**src/rtl/muldiv_sequencer.sv**
```systemverilog
// muldiv_sequencer: iterative multiply/divide sequencer that owns HI/LO and requests pipeline stalls.
// Optional MULDIV_FAST_MUL_EN replaces the 32-step multiply with a single-cycle multiply.
module muldiv_sequencer #(
    parameter int XLEN  = 32,
    parameter int CNT_W = 5
) (
    input  logic            clk,
    input  logic            rst_n,
    input  logic            start,
    input  logic [2:0]      op,
    input  logic [XLEN-1:0] a,
    input  logic [XLEN-1:0] b,
    input  logic            flush,
    input  logic            rd_req,
    output logic [XLEN-1:0] hi,
    output logic [XLEN-1:0] lo,
    output logic            busy,
    output logic            stall_req
);
    localparam logic [2:0] OP_NONE  = 3'd0;
    localparam logic [2:0] OP_MULT  = 3'd1;
    localparam logic [2:0] OP_MULTU = 3'd2;
    localparam logic [2:0] OP_DIV   = 3'd3;
    localparam logic [2:0] OP_DIVU  = 3'd4;
    localparam logic [2:0] OP_MTHI  = 3'd5;
    localparam logic [2:0] OP_MTLO  = 3'd6;
    localparam logic [2:0] OP_RSVD  = 3'd7;

    typedef enum logic [1:0] {S_IDLE, S_MUL, S_DIV, S_FIX} state_t;

    state_t            r_state, w_next;
    logic [CNT_W-1:0]  r_cnt;
    logic [XLEN-1:0]   r_hi, r_lo, r_acc, r_low, r_opd;
    logic              r_neg_q, r_neg_r, r_is_div;
    logic              w_signed, w_is_mul, w_is_div, w_last;
    logic [XLEN-1:0]   w_a_mag, w_b_mag;
    logic [XLEN:0]     w_sum;
    logic [XLEN+1:0]   w_trial;
    logic [2*XLEN-1:0] w_prod, w_fix;

    assign w_is_mul = op == OP_MULT || op == OP_MULTU;
    assign w_is_div = op == OP_DIV || op == OP_DIVU;
    assign w_signed = op == OP_MULT || op == OP_DIV;
    assign w_a_mag  = (w_signed && a[XLEN-1]) ? -a : a;
    assign w_b_mag  = (w_signed && b[XLEN-1]) ? -b : b;
    assign w_last   = r_cnt == CNT_W'(XLEN - 1);
    // r_acc:r_low is the running product (mul) or remainder:dividend/quotient (div)
    assign w_sum    = {1'b0, r_acc} + (r_low[0] ? {1'b0, r_opd} : '0);
    assign w_trial  = {1'b0, r_acc, r_low[XLEN-1]} - {2'b0, r_opd};
`ifdef MULDIV_FAST_MUL_EN
    assign w_prod   = {{XLEN{1'b0}}, r_low} * {{XLEN{1'b0}}, r_opd};
`else
    assign w_prod   = {r_acc, r_low};
`endif
    assign w_fix    = r_neg_q ? -w_prod : w_prod;
    assign hi       = r_hi;
    assign lo       = r_lo;

    always_ff @(posedge clk or negedge rst_n) begin
        if (!rst_n)
            r_state <= S_IDLE;
        else
            r_state <= w_next;
    end

    always_comb begin
        w_next = r_state;
        case (r_state)
            S_IDLE:  w_next = !start ? S_IDLE : w_is_mul ? S_MUL : w_is_div ? S_DIV : S_IDLE;
`ifdef MULDIV_FAST_MUL_EN
            S_MUL:   w_next = S_IDLE;
`else
            S_MUL:   w_next = w_last ? S_FIX : S_MUL;
`endif
            S_DIV:   w_next = w_last ? S_FIX : S_DIV;
            default: w_next = S_IDLE;
        endcase
        if (flush)
            w_next = S_IDLE;
    end

    always_comb begin
        busy      = r_state != S_IDLE;
        stall_req = busy && (rd_req || (start && op != OP_NONE && op != OP_RSVD));
    end

    always_ff @(posedge clk or negedge rst_n) begin
        if (!rst_n) begin
            r_hi     <= '0;
            r_lo     <= '0;
            r_acc    <= '0;
            r_low    <= '0;
            r_opd    <= '0;
            r_cnt    <= '0;
            r_neg_q  <= 1'b0;
            r_neg_r  <= 1'b0;
            r_is_div <= 1'b0;
        end else if (flush) begin
            r_cnt <= '0;
        end else begin
            case (r_state)
                S_IDLE: begin
                    if (start && op == OP_MTHI)
                        r_hi <= a;
                    if (start && op == OP_MTLO)
                        r_lo <= a;
                    if (start && (w_is_mul || w_is_div)) begin
                        r_acc    <= '0;
                        r_low    <= w_a_mag;
                        r_opd    <= w_b_mag;
                        r_cnt    <= '0;
                        // a zero divisor keeps the all-ones quotient unsigned
                        r_neg_q  <= w_signed && (a[XLEN-1] ^ b[XLEN-1]) && (|b);
                        r_neg_r  <= w_signed && a[XLEN-1];
                        r_is_div <= w_is_div;
                    end
                end
                S_MUL: begin
`ifdef MULDIV_FAST_MUL_EN
                    {r_hi, r_lo} <= w_fix;
`else
                    r_acc <= w_sum[XLEN:1];
                    r_low <= {w_sum[0], r_low[XLEN-1:1]};
                    r_cnt <= r_cnt + 1'b1;
`endif
                end
                S_DIV: begin
                    r_acc <= w_trial[XLEN+1] ? {r_acc[XLEN-2:0], r_low[XLEN-1]} : w_trial[XLEN-1:0];
                    r_low <= {r_low[XLEN-2:0], ~w_trial[XLEN+1]};
                    r_cnt <= r_cnt + 1'b1;
                end
                default: begin
                    r_hi <= r_is_div ? (r_neg_r ? -r_acc : r_acc) : w_fix[2*XLEN-1:XLEN];
                    r_lo <= r_is_div ? (r_neg_q ? -r_low : r_low) : w_fix[XLEN-1:0];
                end
            endcase
        end
    end
endmodule
```
**config.mk**
```make
export PLATFORM = ihp-sg13g2
export DESIGN_NAME = muldiv_sequencer
export DESIGN_NICKNAME = d
export VERILOG_FILES = /design/src/rtl/muldiv_sequencer.sv
export SDC_FILE = /design/constraint.sdc
export NUM_CORES = 1
export LEC_CHECK = 0
export BUFFER_PORTS_ARGS = -buffer_cell sg13g2_buf_1
export CELL_PAD_IN_SITES_DETAIL_PLACEMENT = 1
export CELL_PAD_IN_SITES_GLOBAL_PLACEMENT = 2
export CORE_MARGIN = 18
export CORE_UTILIZATION = 39
export CTS_BUF_LIST = sg13g2_buf_8
export DETAILED_ROUTE_END_ITERATION = 8
export GPL_ROUTABILITY_DRIVEN = 0
export PLACE_DENSITY_LB_ADDON = 0.1
export SYNTH_ARGS = -nofsm -noshare
export SYNTH_HDL_FRONTEND = slang
export SYNTH_SLANG_ARGS = --single-unit
```
**constraint.sdc**
```tcl
create_clock -name clk -period 2.6 [get_ports clk]
set_input_delay 0.39 -clock clk [delete_from_list [all_inputs] [get_ports clk]]
set_output_delay 0.39 -clock clk [all_outputs]
set_load 0.01 [all_outputs]
```
==> metrics.md, run 1 <==
| Metric | Value |
|---|---|
| Area leader, netlist | dfrbpq_1 |
| CP max stage cell | dfrbpq_1 |
| Cell-by-cell trace of the critical path | nor2_1 > nor2_1 > nand4_1 > nor3_2 > buf_2 > o21ai_1 > a221oi_1 > buf_2 > o21ai_1 > a221oi_1 > buf_8 > nand4_1 > nand4_1 > buf_4 > mux2_1 > o21ai_1 > nand4_1 |
| Global Route Metal2 Usage | a little over a quarter |
| Metal3 Usage GRT | about 18% |
| Proportion of layout cells with a drive suffix above 1 | ~6.2% |
| Die area | slightly above 90,000 µm² |
| Global Route Usage Sum | 11.2% |
| WL Metal4 | a little over 2 mm |
| Wire length on Metal2 | 41.4 mm |
| Primary FF master, synth | dfrbpq_1 |
| Post-DR wirelength/cell | between 30 and 40 µm |
| Power Dens Cells | roughly 470 nW/µm² |
| Synth warn | 1 |
| Final WL | ~80 mm |
| Reg-to-reg critical path endpoint | r_acc[30] |
| Drt first pass iters | 5 |
| Core Rows | 71 |
| Hold-critical path depth | 2 |
| RSZ-0062 raised after global routing | yes |
| Metal3 Routed Length | around 37 mm |
| Max-fanout violation count | 1 |
| TritonCTS clock tree | built |
| DP Area | roughly 30,000 µm² |
| Total global routing overflow | 0 |
| Initial Utilization | between 30% and 40% |
| Area grow syn2layout | 10.7% |
| Clk_skew | 0.00829 ns |
| Mapped Avg Cell Area | around 13 µm² |
| Post-DP HPWL | between 60 and 70 mm |
| Reg clk slew, reported paths | approximately 0.030 ns |
| Hold_buf cts | 0 |
| Antenna cells | 0 |
| Drt drc | 0 |
| Post-route design area | about 31,000 µm² |
| WS Path Type | register to register |
| CTS buffer count | roughly 50 |
| Final Cycle Share | 95.9% |
| Fin. Hold Viols | 0 |
| Final Critical Period | around 2.5 ns |
| List of most frequent post-synthesis cells | o21ai_1 (267), nand2_1 (236), buf_1 (216), nor2_1 (215), a21oi_1 (184) |
| Slew @ Worst Pin | roughly 0.67 ns |
| Clk sinks | 170 |
| WP data required | 2.78 ns |
| CP Capture Type | register |
| Core area | ~72,000 µm² |
| Worst hold path endpoint | lo[18] |
| Metal4 GRT Util | 0.133% |
| Worst skew pair latency | between 0.3 and 0.4 ns |
| Cell mode on critical path | nand4_1 |
| Hold Crit Class | register to register |
| FF/Latch Area | ~8300 µm² |
| Clock Tree Buf Depth | 3 |
| Failing checks | max-fanout violations |
| Setup TNS Final | 0 ns |
| Share of the synthesized area in the top cell type | between 20% and 30% |
| Die X | just over 300 µm |
| Pins Over Slew Limit | 0 |
| Seq cells post-synth | 170 |
| Leak pwr | between 2000 and 2500 nW |
| Mapped Cells | about 2,200 |
| Critical path's top delay family | simple AND/OR/NAND/NOR gates |
| Hold slack | 0.277 ns |
| Fin cells | between 2,000 and 3,000 |
| Largest net degree at the start of global routing | 17 |
| Setup violators final | 0 |
| Status | complete, but fails checks |
| Pre-CTS setup slack | -0.121 ns |
| Worst Path Buf+Inv | 4 |
| Max FO, Critical Path | 7 |
| Syn Nets | ~2,300 |
| RR Startpoint | r_opd[7] |
| Max Clock Freq | roughly 0.4 GHz |
| Setup WS post-layout | 0.107 ns |
| Worst slew margin | roughly 73% |
| Register area share after synthesis | 29.4% |
| Synth unique cells | 37 |
| Startpoint Class | register |
| Die Ht | slightly above 300 µm |
| Multi-input logic area | 17,300 µm² |
| CP arrival | approximately 2.7 ns |
| Iter 0 DRT Violations | slightly below 800 |
| PortBufs | roughly 140 |
| First-pass GRT wire length | between 100 and 150 mm |
| Most numerous cell in the Yosys netlist | o21ai_1 |
| Worst IR Drop VDD | between 0.02 and 0.025 V |
| Area contributors post-synth | dfrbpq_1 (29%), o21ai_1 (8.6%), xnor2_1 (8.1%) |
| Final nets | between 2,000 and 3,000 |
| GRT busiest layer | Metal2 |
| Root buffer cell | buf_8 |
| Vias per Instance | roughly 6.4 |
| # H-tree levels | 5 |
| I/O Pins | roughly 140 |
| Antenna Violating Nets Remaining | 0 |
| # Taps | 0 |
| Vias in the first global route | approximately 17,000 |
| Cells after DPL | 2,439 |
| Synthesized area | around 28,000 µm² |
| Critical path's largest stage delay | around 0.27 ns |
| Depth of the worst register-to-register path | 17 |
| DR vias | between 15,000 and 20,000 |
| Max-cap violations | 0 |
| Filler cells | between 5,000 and 6,000 |
| Initial antenna violation count | 0 |
| Hold wc startpoint | lo[18] |
| Flop-to-flop setup slack | about 0.11 ns |
## kinds of logic (layout without fill, tap and decap cells)
| group | count (synthesis) | in the layout | synth area share, % |
|---|---|---|---|
| and+or+nand+nor | 816 | 816 | 24.7 |
| AOI/OAI and AO/OA | 575 | 575 | 19.9 |
| buffers and inverters | 369 | 665 | 10.0 |
| xor gates and xnor gates | 219 | 219 | 11.2 |
| DFF | 170 | 170 | 29.4 |
| muxes | 74 | 74 | 4.74 |
## state kept, by name, summed over array words and instances (netlist names), 2 cells and up
| signal | count |
|---|---|
| hi | 32 |
| lo | 32 |
| r_acc | 32 |
| r_cnt | 5 |
| r_low | 32 |
| r_opd | 32 |
| r_state | 2 |
## what timing repair did
item | CTS | global route
setup buffers | 1 | 20
pin swaps | 1 | 40
setup endpoints to repair | 1 | 44
gates resized for setup | 0 | 39
## per-layer routing
layer   share of wire (%)  up-vias
Metal2                 52     7547
Metal5             0.0037        -
Metal4                2.5        2
Metal1                  -     8198
Metal3                 46      334
## cells in the final DEF (no fill, tap or decap), drive strengths merged
master / instances
a221oi: 34
dfrbpq: 170
xnor2: 158
and2: 46
and3: 12
or2: 29
nor2b: 24
or3: 15
buf: 571
nor3: 60
o21ai: 267
nand3b: 3
nand3: 45
nand2b: 56
nor2: 216
a21o: 30
nor4: 29
mux2: 74
nand4: 25
inv: 94
a22oi: 59
nand2: 236
a21oi: 185
and4: 13
or4: 7
xor2: 61
## worst reg2reg max path, stage delays in order (launching register included)
cell      delay [ns]
dfrbpq_1        0.27
nor2_1          0.14
nor2_1          0.09
nand4_1         0.16
nor3_2          0.09
buf_2           0.12
o21ai_1         0.09
a221oi_1        0.14
buf_2           0.13
o21ai_1         0.07
a221oi_1        0.25
buf_8           0.14
nand4_1         0.11
nand4_1         0.07
buf_4           0.11
mux2_1          0.16
o21ai_1         0.11
nand4_1         0.11
## how the worst max path moves through the flow
stage          cells past startpoint        end     start  slack, ns
3_3_place_gp                      15  r_opd[30]      b[1]      -0.12
2_1_floorplan                     16  r_opd[30]      b[1]       0.19
5_1_grt                           17  r_acc[30]  r_opd[7]      -0.08
3_5_place_dp                      15    r_neg_q      b[1]      -0.12
4_1_cts                           16  r_acc[29]  r_low[0]     0.0005
6_report                          17  r_acc[30]  r_opd[7]       0.11
## where the power goes
group          total, W  switching [W]  internal [W]
combinational   0.00698        0.00411       0.00287
clock           0.00227       0.000878       0.00139
sequential      0.00545       0.000647       0.00480
## area by class of cell
type,instances,share of cell area [%]
clock buffer,49,3.69
clock inverter,10,0.174
inverter,84,1.48
multi-input combinational,1684,55.1
sequential,170,26.6
timing repair buffer,522,13.0
## metrics by stage
| stage | utilization, % | total power, W |
|---|---|---|
| after global placement | 41.3 | 0.0121 |
| after CTS | 43.0 | 0.0146 |
| after global routing | 43.4 | 0.0157 |
| after floorplan | - | 0.0101 |
| after detailed placement | 41.3 | 0.0123 |
| final | 43.4 | 0.0147 |
Power figures use the tool's default switching activity.
==> run 2: changes to the inputs <==
--- a/config.mk
+++ b/config.mk
@@ -5,11 +5,12 @@
 export SDC_FILE = /design/constraint.sdc
 export NUM_CORES = 1
 export LEC_CHECK = 0
+export ABC_AREA = 1
 export BUFFER_PORTS_ARGS = -buffer_cell sg13g2_buf_1
 export CELL_PAD_IN_SITES_DETAIL_PLACEMENT = 1
 export CELL_PAD_IN_SITES_GLOBAL_PLACEMENT = 2
 export CORE_MARGIN = 18
-export CORE_UTILIZATION = 39
+export CORE_UTILIZATION = 34
 export CTS_BUF_LIST = sg13g2_buf_8
 export DETAILED_ROUTE_END_ITERATION = 8
 export GPL_ROUTABILITY_DRIVEN = 0
==> constraint.sdc (replaced) <==
create_clock -name clk -period 2.1 [get_ports clk]
set_input_delay 0.315 -clock clk [delete_from_list [all_inputs] [get_ports clk]]
set_output_delay 0.315 -clock clk [all_outputs]
set_load 0.01 [all_outputs]
==> run 2 against run 1 <==
Effect of this change:
- the run ends with max-fanout violations, negative setup slack unresolved
- clock skew barely moved
- routed wire length rose by 3.8%
- via count rose by 7.0%
==> metrics.md, run 2 <==
| Metric | Value |
|---|---|
| Antenna Violating Nets Remaining | 0 (unchanged) |
| Vias per Instance | 5.85 (-8.4%) |
| Setup violators final | 109 (+109) |
| Hold_buf cts | 0 (unchanged) |
| Synthesized area | 24,800 µm² (-12%) |
| Iter 0 DRT Violations | 1,051 (+37%) |
| Root buffer cell | buf_8 |
| Clock Tree Buf Depth | 3 (unchanged) |
| Register area share after synthesis | 33.6% (+4.2 points) |
| Initial antenna violation count | 0 (unchanged) |
| Metal3 Usage GRT | 17.5% (-0.82 points) |
| Final Critical Period | 4.06 ns (+1.57 ns) |
| I/O Pins | 138 (unchanged) |
| Core Rows | 71 (unchanged) |
| Metal3 Routed Length | 34.9 mm (-5.2%) |
| Startpoint Class | register |
| DR vias | 17,200 (+7.0%) |
| Multi-input logic area | 14,200 µm² (-18%) |
| Hold-critical path depth | 2 (unchanged) |
| Area grow syn2layout | 35.5% |
| Proportion of layout cells with a drive suffix above 1 | 13.4% (+7.3 points) |
| Final nets | 3,005 (+16%) |
| Seq cells post-synth | 170 (unchanged) |
| Die X | 306 µm (+0.21%) |
| Clk sinks | 170 (unchanged) |
| Post-route design area | 33,600 µm² (+7.2%) |
| Antenna cells | 0 (unchanged) |
| Fin cells | 2,941 (+17%) |
| Status | complete, but fails checks |
| Initial Utilization | 34.3% (-5.0 points) |
| Setup TNS Final | -119.48 ns (-119.48 ns) |
| Primary FF master, synth | dfrbpq_1 |
| Setup WS post-layout | -1.96 ns (-2.07 ns) |
| Mapped Cells | 2,080 (-6.4%) |
| WL Metal4 | 3.78 mm (+87%) |
| Critical path's largest stage delay | 0.19 ns (-0.08 ns) |
| Die Ht | 306 µm (+0.21%) |
| Wire length on Metal2 | 44.7 mm (+7.8%) |
| Worst slew margin | 84.9% (+12 points) |
| List of most frequent post-synthesis cells | nand2_1 (263), a21oi_1 (259), inv_1 (250), dfrbpq_1 (170), nor2_1 (170) |
| Worst hold path endpoint | r_state[0] |
| WP data required | 2.29 ns (-0.49 ns) |
| Cells after DPL | 2,677 (+9.8%) |
| Metal4 GRT Util | 0.905% (+0.77 points) |
| Total global routing overflow | 0 (unchanged) |
| CP arrival | 4.25 ns (+1.57 ns) |
| RR Startpoint | r_low[1] |
| Post-DP HPWL | 63.3 mm (-4.4%) |
| PortBufs | 137 (unchanged) |
| Critical path's top delay family | buffers and inverters |
| Most frequent cells in the layout | buf_1 (881), inv_1 (238), a21oi_1 (222) |
| Drt first pass iters | 5 (unchanged) |
| Syn Nets | 2,152 (-6.2%) |
| Final WL | 83.4 mm (+3.8%) |
| Hold wc startpoint | flush |
| First-pass GRT wire length | 127 mm (+4.1%) |
| Die area | 93,700 µm² (+0.42%) |
| Area leader, netlist | dfrbpq_1 |
| DP Area | 30,000 µm² (+0.66%) |
| Worst IR Drop VDD | 0.0165 V (-19%) |
| Cell mode on critical path | buf_1 |
| FF/Latch Area | 8340 µm² (-0.11%) |
| Global Route Usage Sum | 11.7% (+0.46 points) |
| TritonCTS clock tree | built |
| Synth warn | 1 (unchanged) |
| CTS buffer count | 49 (unchanged) |
| Max-cap violations | 0 (unchanged) |
| Final Cycle Share | 193% (+98 points) |
| Core area | 72,400 µm² (+0.36%) |
| Post-DR wirelength/cell | 28.4 µm (-11%) |
| Vias in the first global route | 18,000 (+7.6%) |
| Largest net degree at the start of global routing | 17 (unchanged) |
| Max Clock Freq | 0.246 GHz (-39%) |
| # Taps | 0 (unchanged) |
| CP max stage cell | dfrbpq_1 |
| Hold Crit Class | input pin to register |
| Pins Over Slew Limit | 0 (unchanged) |
| GRT busiest layer | Metal2 |
| CP Capture Type | register |
| Max-fanout violation count | 1 (unchanged) |
| Drt drc | 0 (unchanged) |
| Area contributors post-synth | dfrbpq_1 (34%), a21oi_1 (9.5%), nand2_1 (7.7%) |
| Depth of the worst register-to-register path | 48 (+31) |
| Clk_skew | 0.00872 ns (+0.000424 ns) |
| Reg clk slew, reported paths | 0.03 ns (about the same) |
| Leak pwr | 2280 nW (-6.9%) |
| Worst Path Buf+Inv | 30 (+26) |
| Share of the synthesized area in the top cell type | 33.6% (+4.2 points) |
| Synth unique cells | 34 (-8.1%) |
| Commonest non-fill, non-tap cell in the layout | buf_1 |
| WS Path Type | register to register |
| Filler cells | 5,639 (+4.1%) |
| Most numerous cell in the Yosys netlist | nand2_1 |
| RSZ-0062 raised after global routing | yes |
| Failing checks | max-fanout violations, negative setup slack |
| Fin. Hold Viols | 0 (unchanged) |
| Worst skew pair latency | 0.32 ns (about the same) |
| Reg-to-reg critical path endpoint | lo[18] |
| Global Route Metal2 Usage | 29.5% (+2.3 points) |
| Slew @ Worst Pin | 0.379 ns (-0.294 ns) |
| Flop-to-flop setup slack | -1.96 ns (-2.07 ns) |
| Mapped Avg Cell Area | 11.9 µm² (-6.4%) |
| # H-tree levels | 5 (unchanged) |
| Max FO, Critical Path | 2 (-5) |
| Power Dens Cells | 541 nW/µm² (+15%) |
## run 2: cell count changes in the layout (fill, tap and decap cells not counted), moves of 95 or more
| cell | delta |
|---|---|
| buf_1 | +418 |
| inv_1 | +148 |
| nand2_2 | +95 |
| nand3_1 | +118 |
| o21ai_1 | -157 |
| xnor2_1 | -108 |
## run 2: layout make-up
cell class	instances	share of cell area, %
multi-input combinational	1457	42.3
timing repair buffer	996	24.8
sequential	170	24.8
inverter	259	4.41
clock buffer	49	3.44
clock inverter	10	0.162
## run 2: per-layer routing
layer	part of all wire (%)	up-vias
Metal5	0	-
Metal4	4.5	0
Metal3	42	444
Metal2	54	7970
Metal1	-	8788
## run 2: worst max-delay path by stage
| stage | startpoint | end | slack [ns] | cells after the start |
|---|---|---|---|---|
| global placement | r_low[1] | hi[30] | -1.34 | 44 |
| detailed placement | r_low[1] | hi[30] | -1.48 | 44 |
| global route | r_low[1] | lo[18] | -2.20 | 48 |
| floorplan | r_low[0] | hi[30] | -1.37 | 46 |
| CTS | r_low[0] | lo[9] | -1.46 | 53 |
| finish | r_low[1] | lo[18] | -1.96 | 48 |
## run 2: worst reg2reg max path, delay by kind of cell, from the launching register on
kind / cells / stage delay (ns)
flops: 1 / 0.19
simple gates: 17 / 1.41
buf+inv: 30 / 2.21
compound gates: 1 / 0.09
## run 2: power breakdown
part / internal, W / switching (W) / total, W
clock network: 0.00173 / 0.00112 / 0.00285
logic: 0.00383 / 0.00497 / 0.00880
registers: 0.00587 / 0.000648 / 0.00651
total: 0.0114 / 0.00674 / 0.0182
## run 2: kinds of logic (layout without fill, tap and decap cells)
family                    count (synthesis)  after routing  synth area share (%)
xor gates and xnor gates                 73             73                  4.27
AOI/OAI and AO/OA                       537            537                  21.4
DFF                                     170            170                  33.6
and+or+nand+nor                         844            844                  28.8
muxes                                     3              3                 0.220
buffers and inverters                   453           1314                  11.8
## run 2: repair_timing
| action | CTS | global route |
|---|---|---|
| setup buffers | 216 | 217 |
| gates cloned | 0 | 0 |
| pin swaps | 27 | 108 |
| setup endpoints to repair | 100 | 123 |
| resized for setup | 48 | 123 |
## run 2: per-stage QoR
| stage | utilization (%) | setup slack, ns | hold slack (ns) | total power (W) |
|---|---|---|---|---|
| 2_1_floorplan | - | -1.37 | 0.272 | 0.0113 |
| 3_5_place_dp | 41.4 | -1.48 | 0.284 | 0.0147 |
| 6_report | 46.4 | -1.96 | 0.182 | 0.0182 |
| 3_3_place_gp | 41.4 | -1.34 | 0.284 | 0.0144 |
| 5_1_grt | 46.4 | -2.20 | 0.146 | 0.0195 |
| 4_1_cts | 45.5 | -1.46 | 0.145 | 0.0177 |
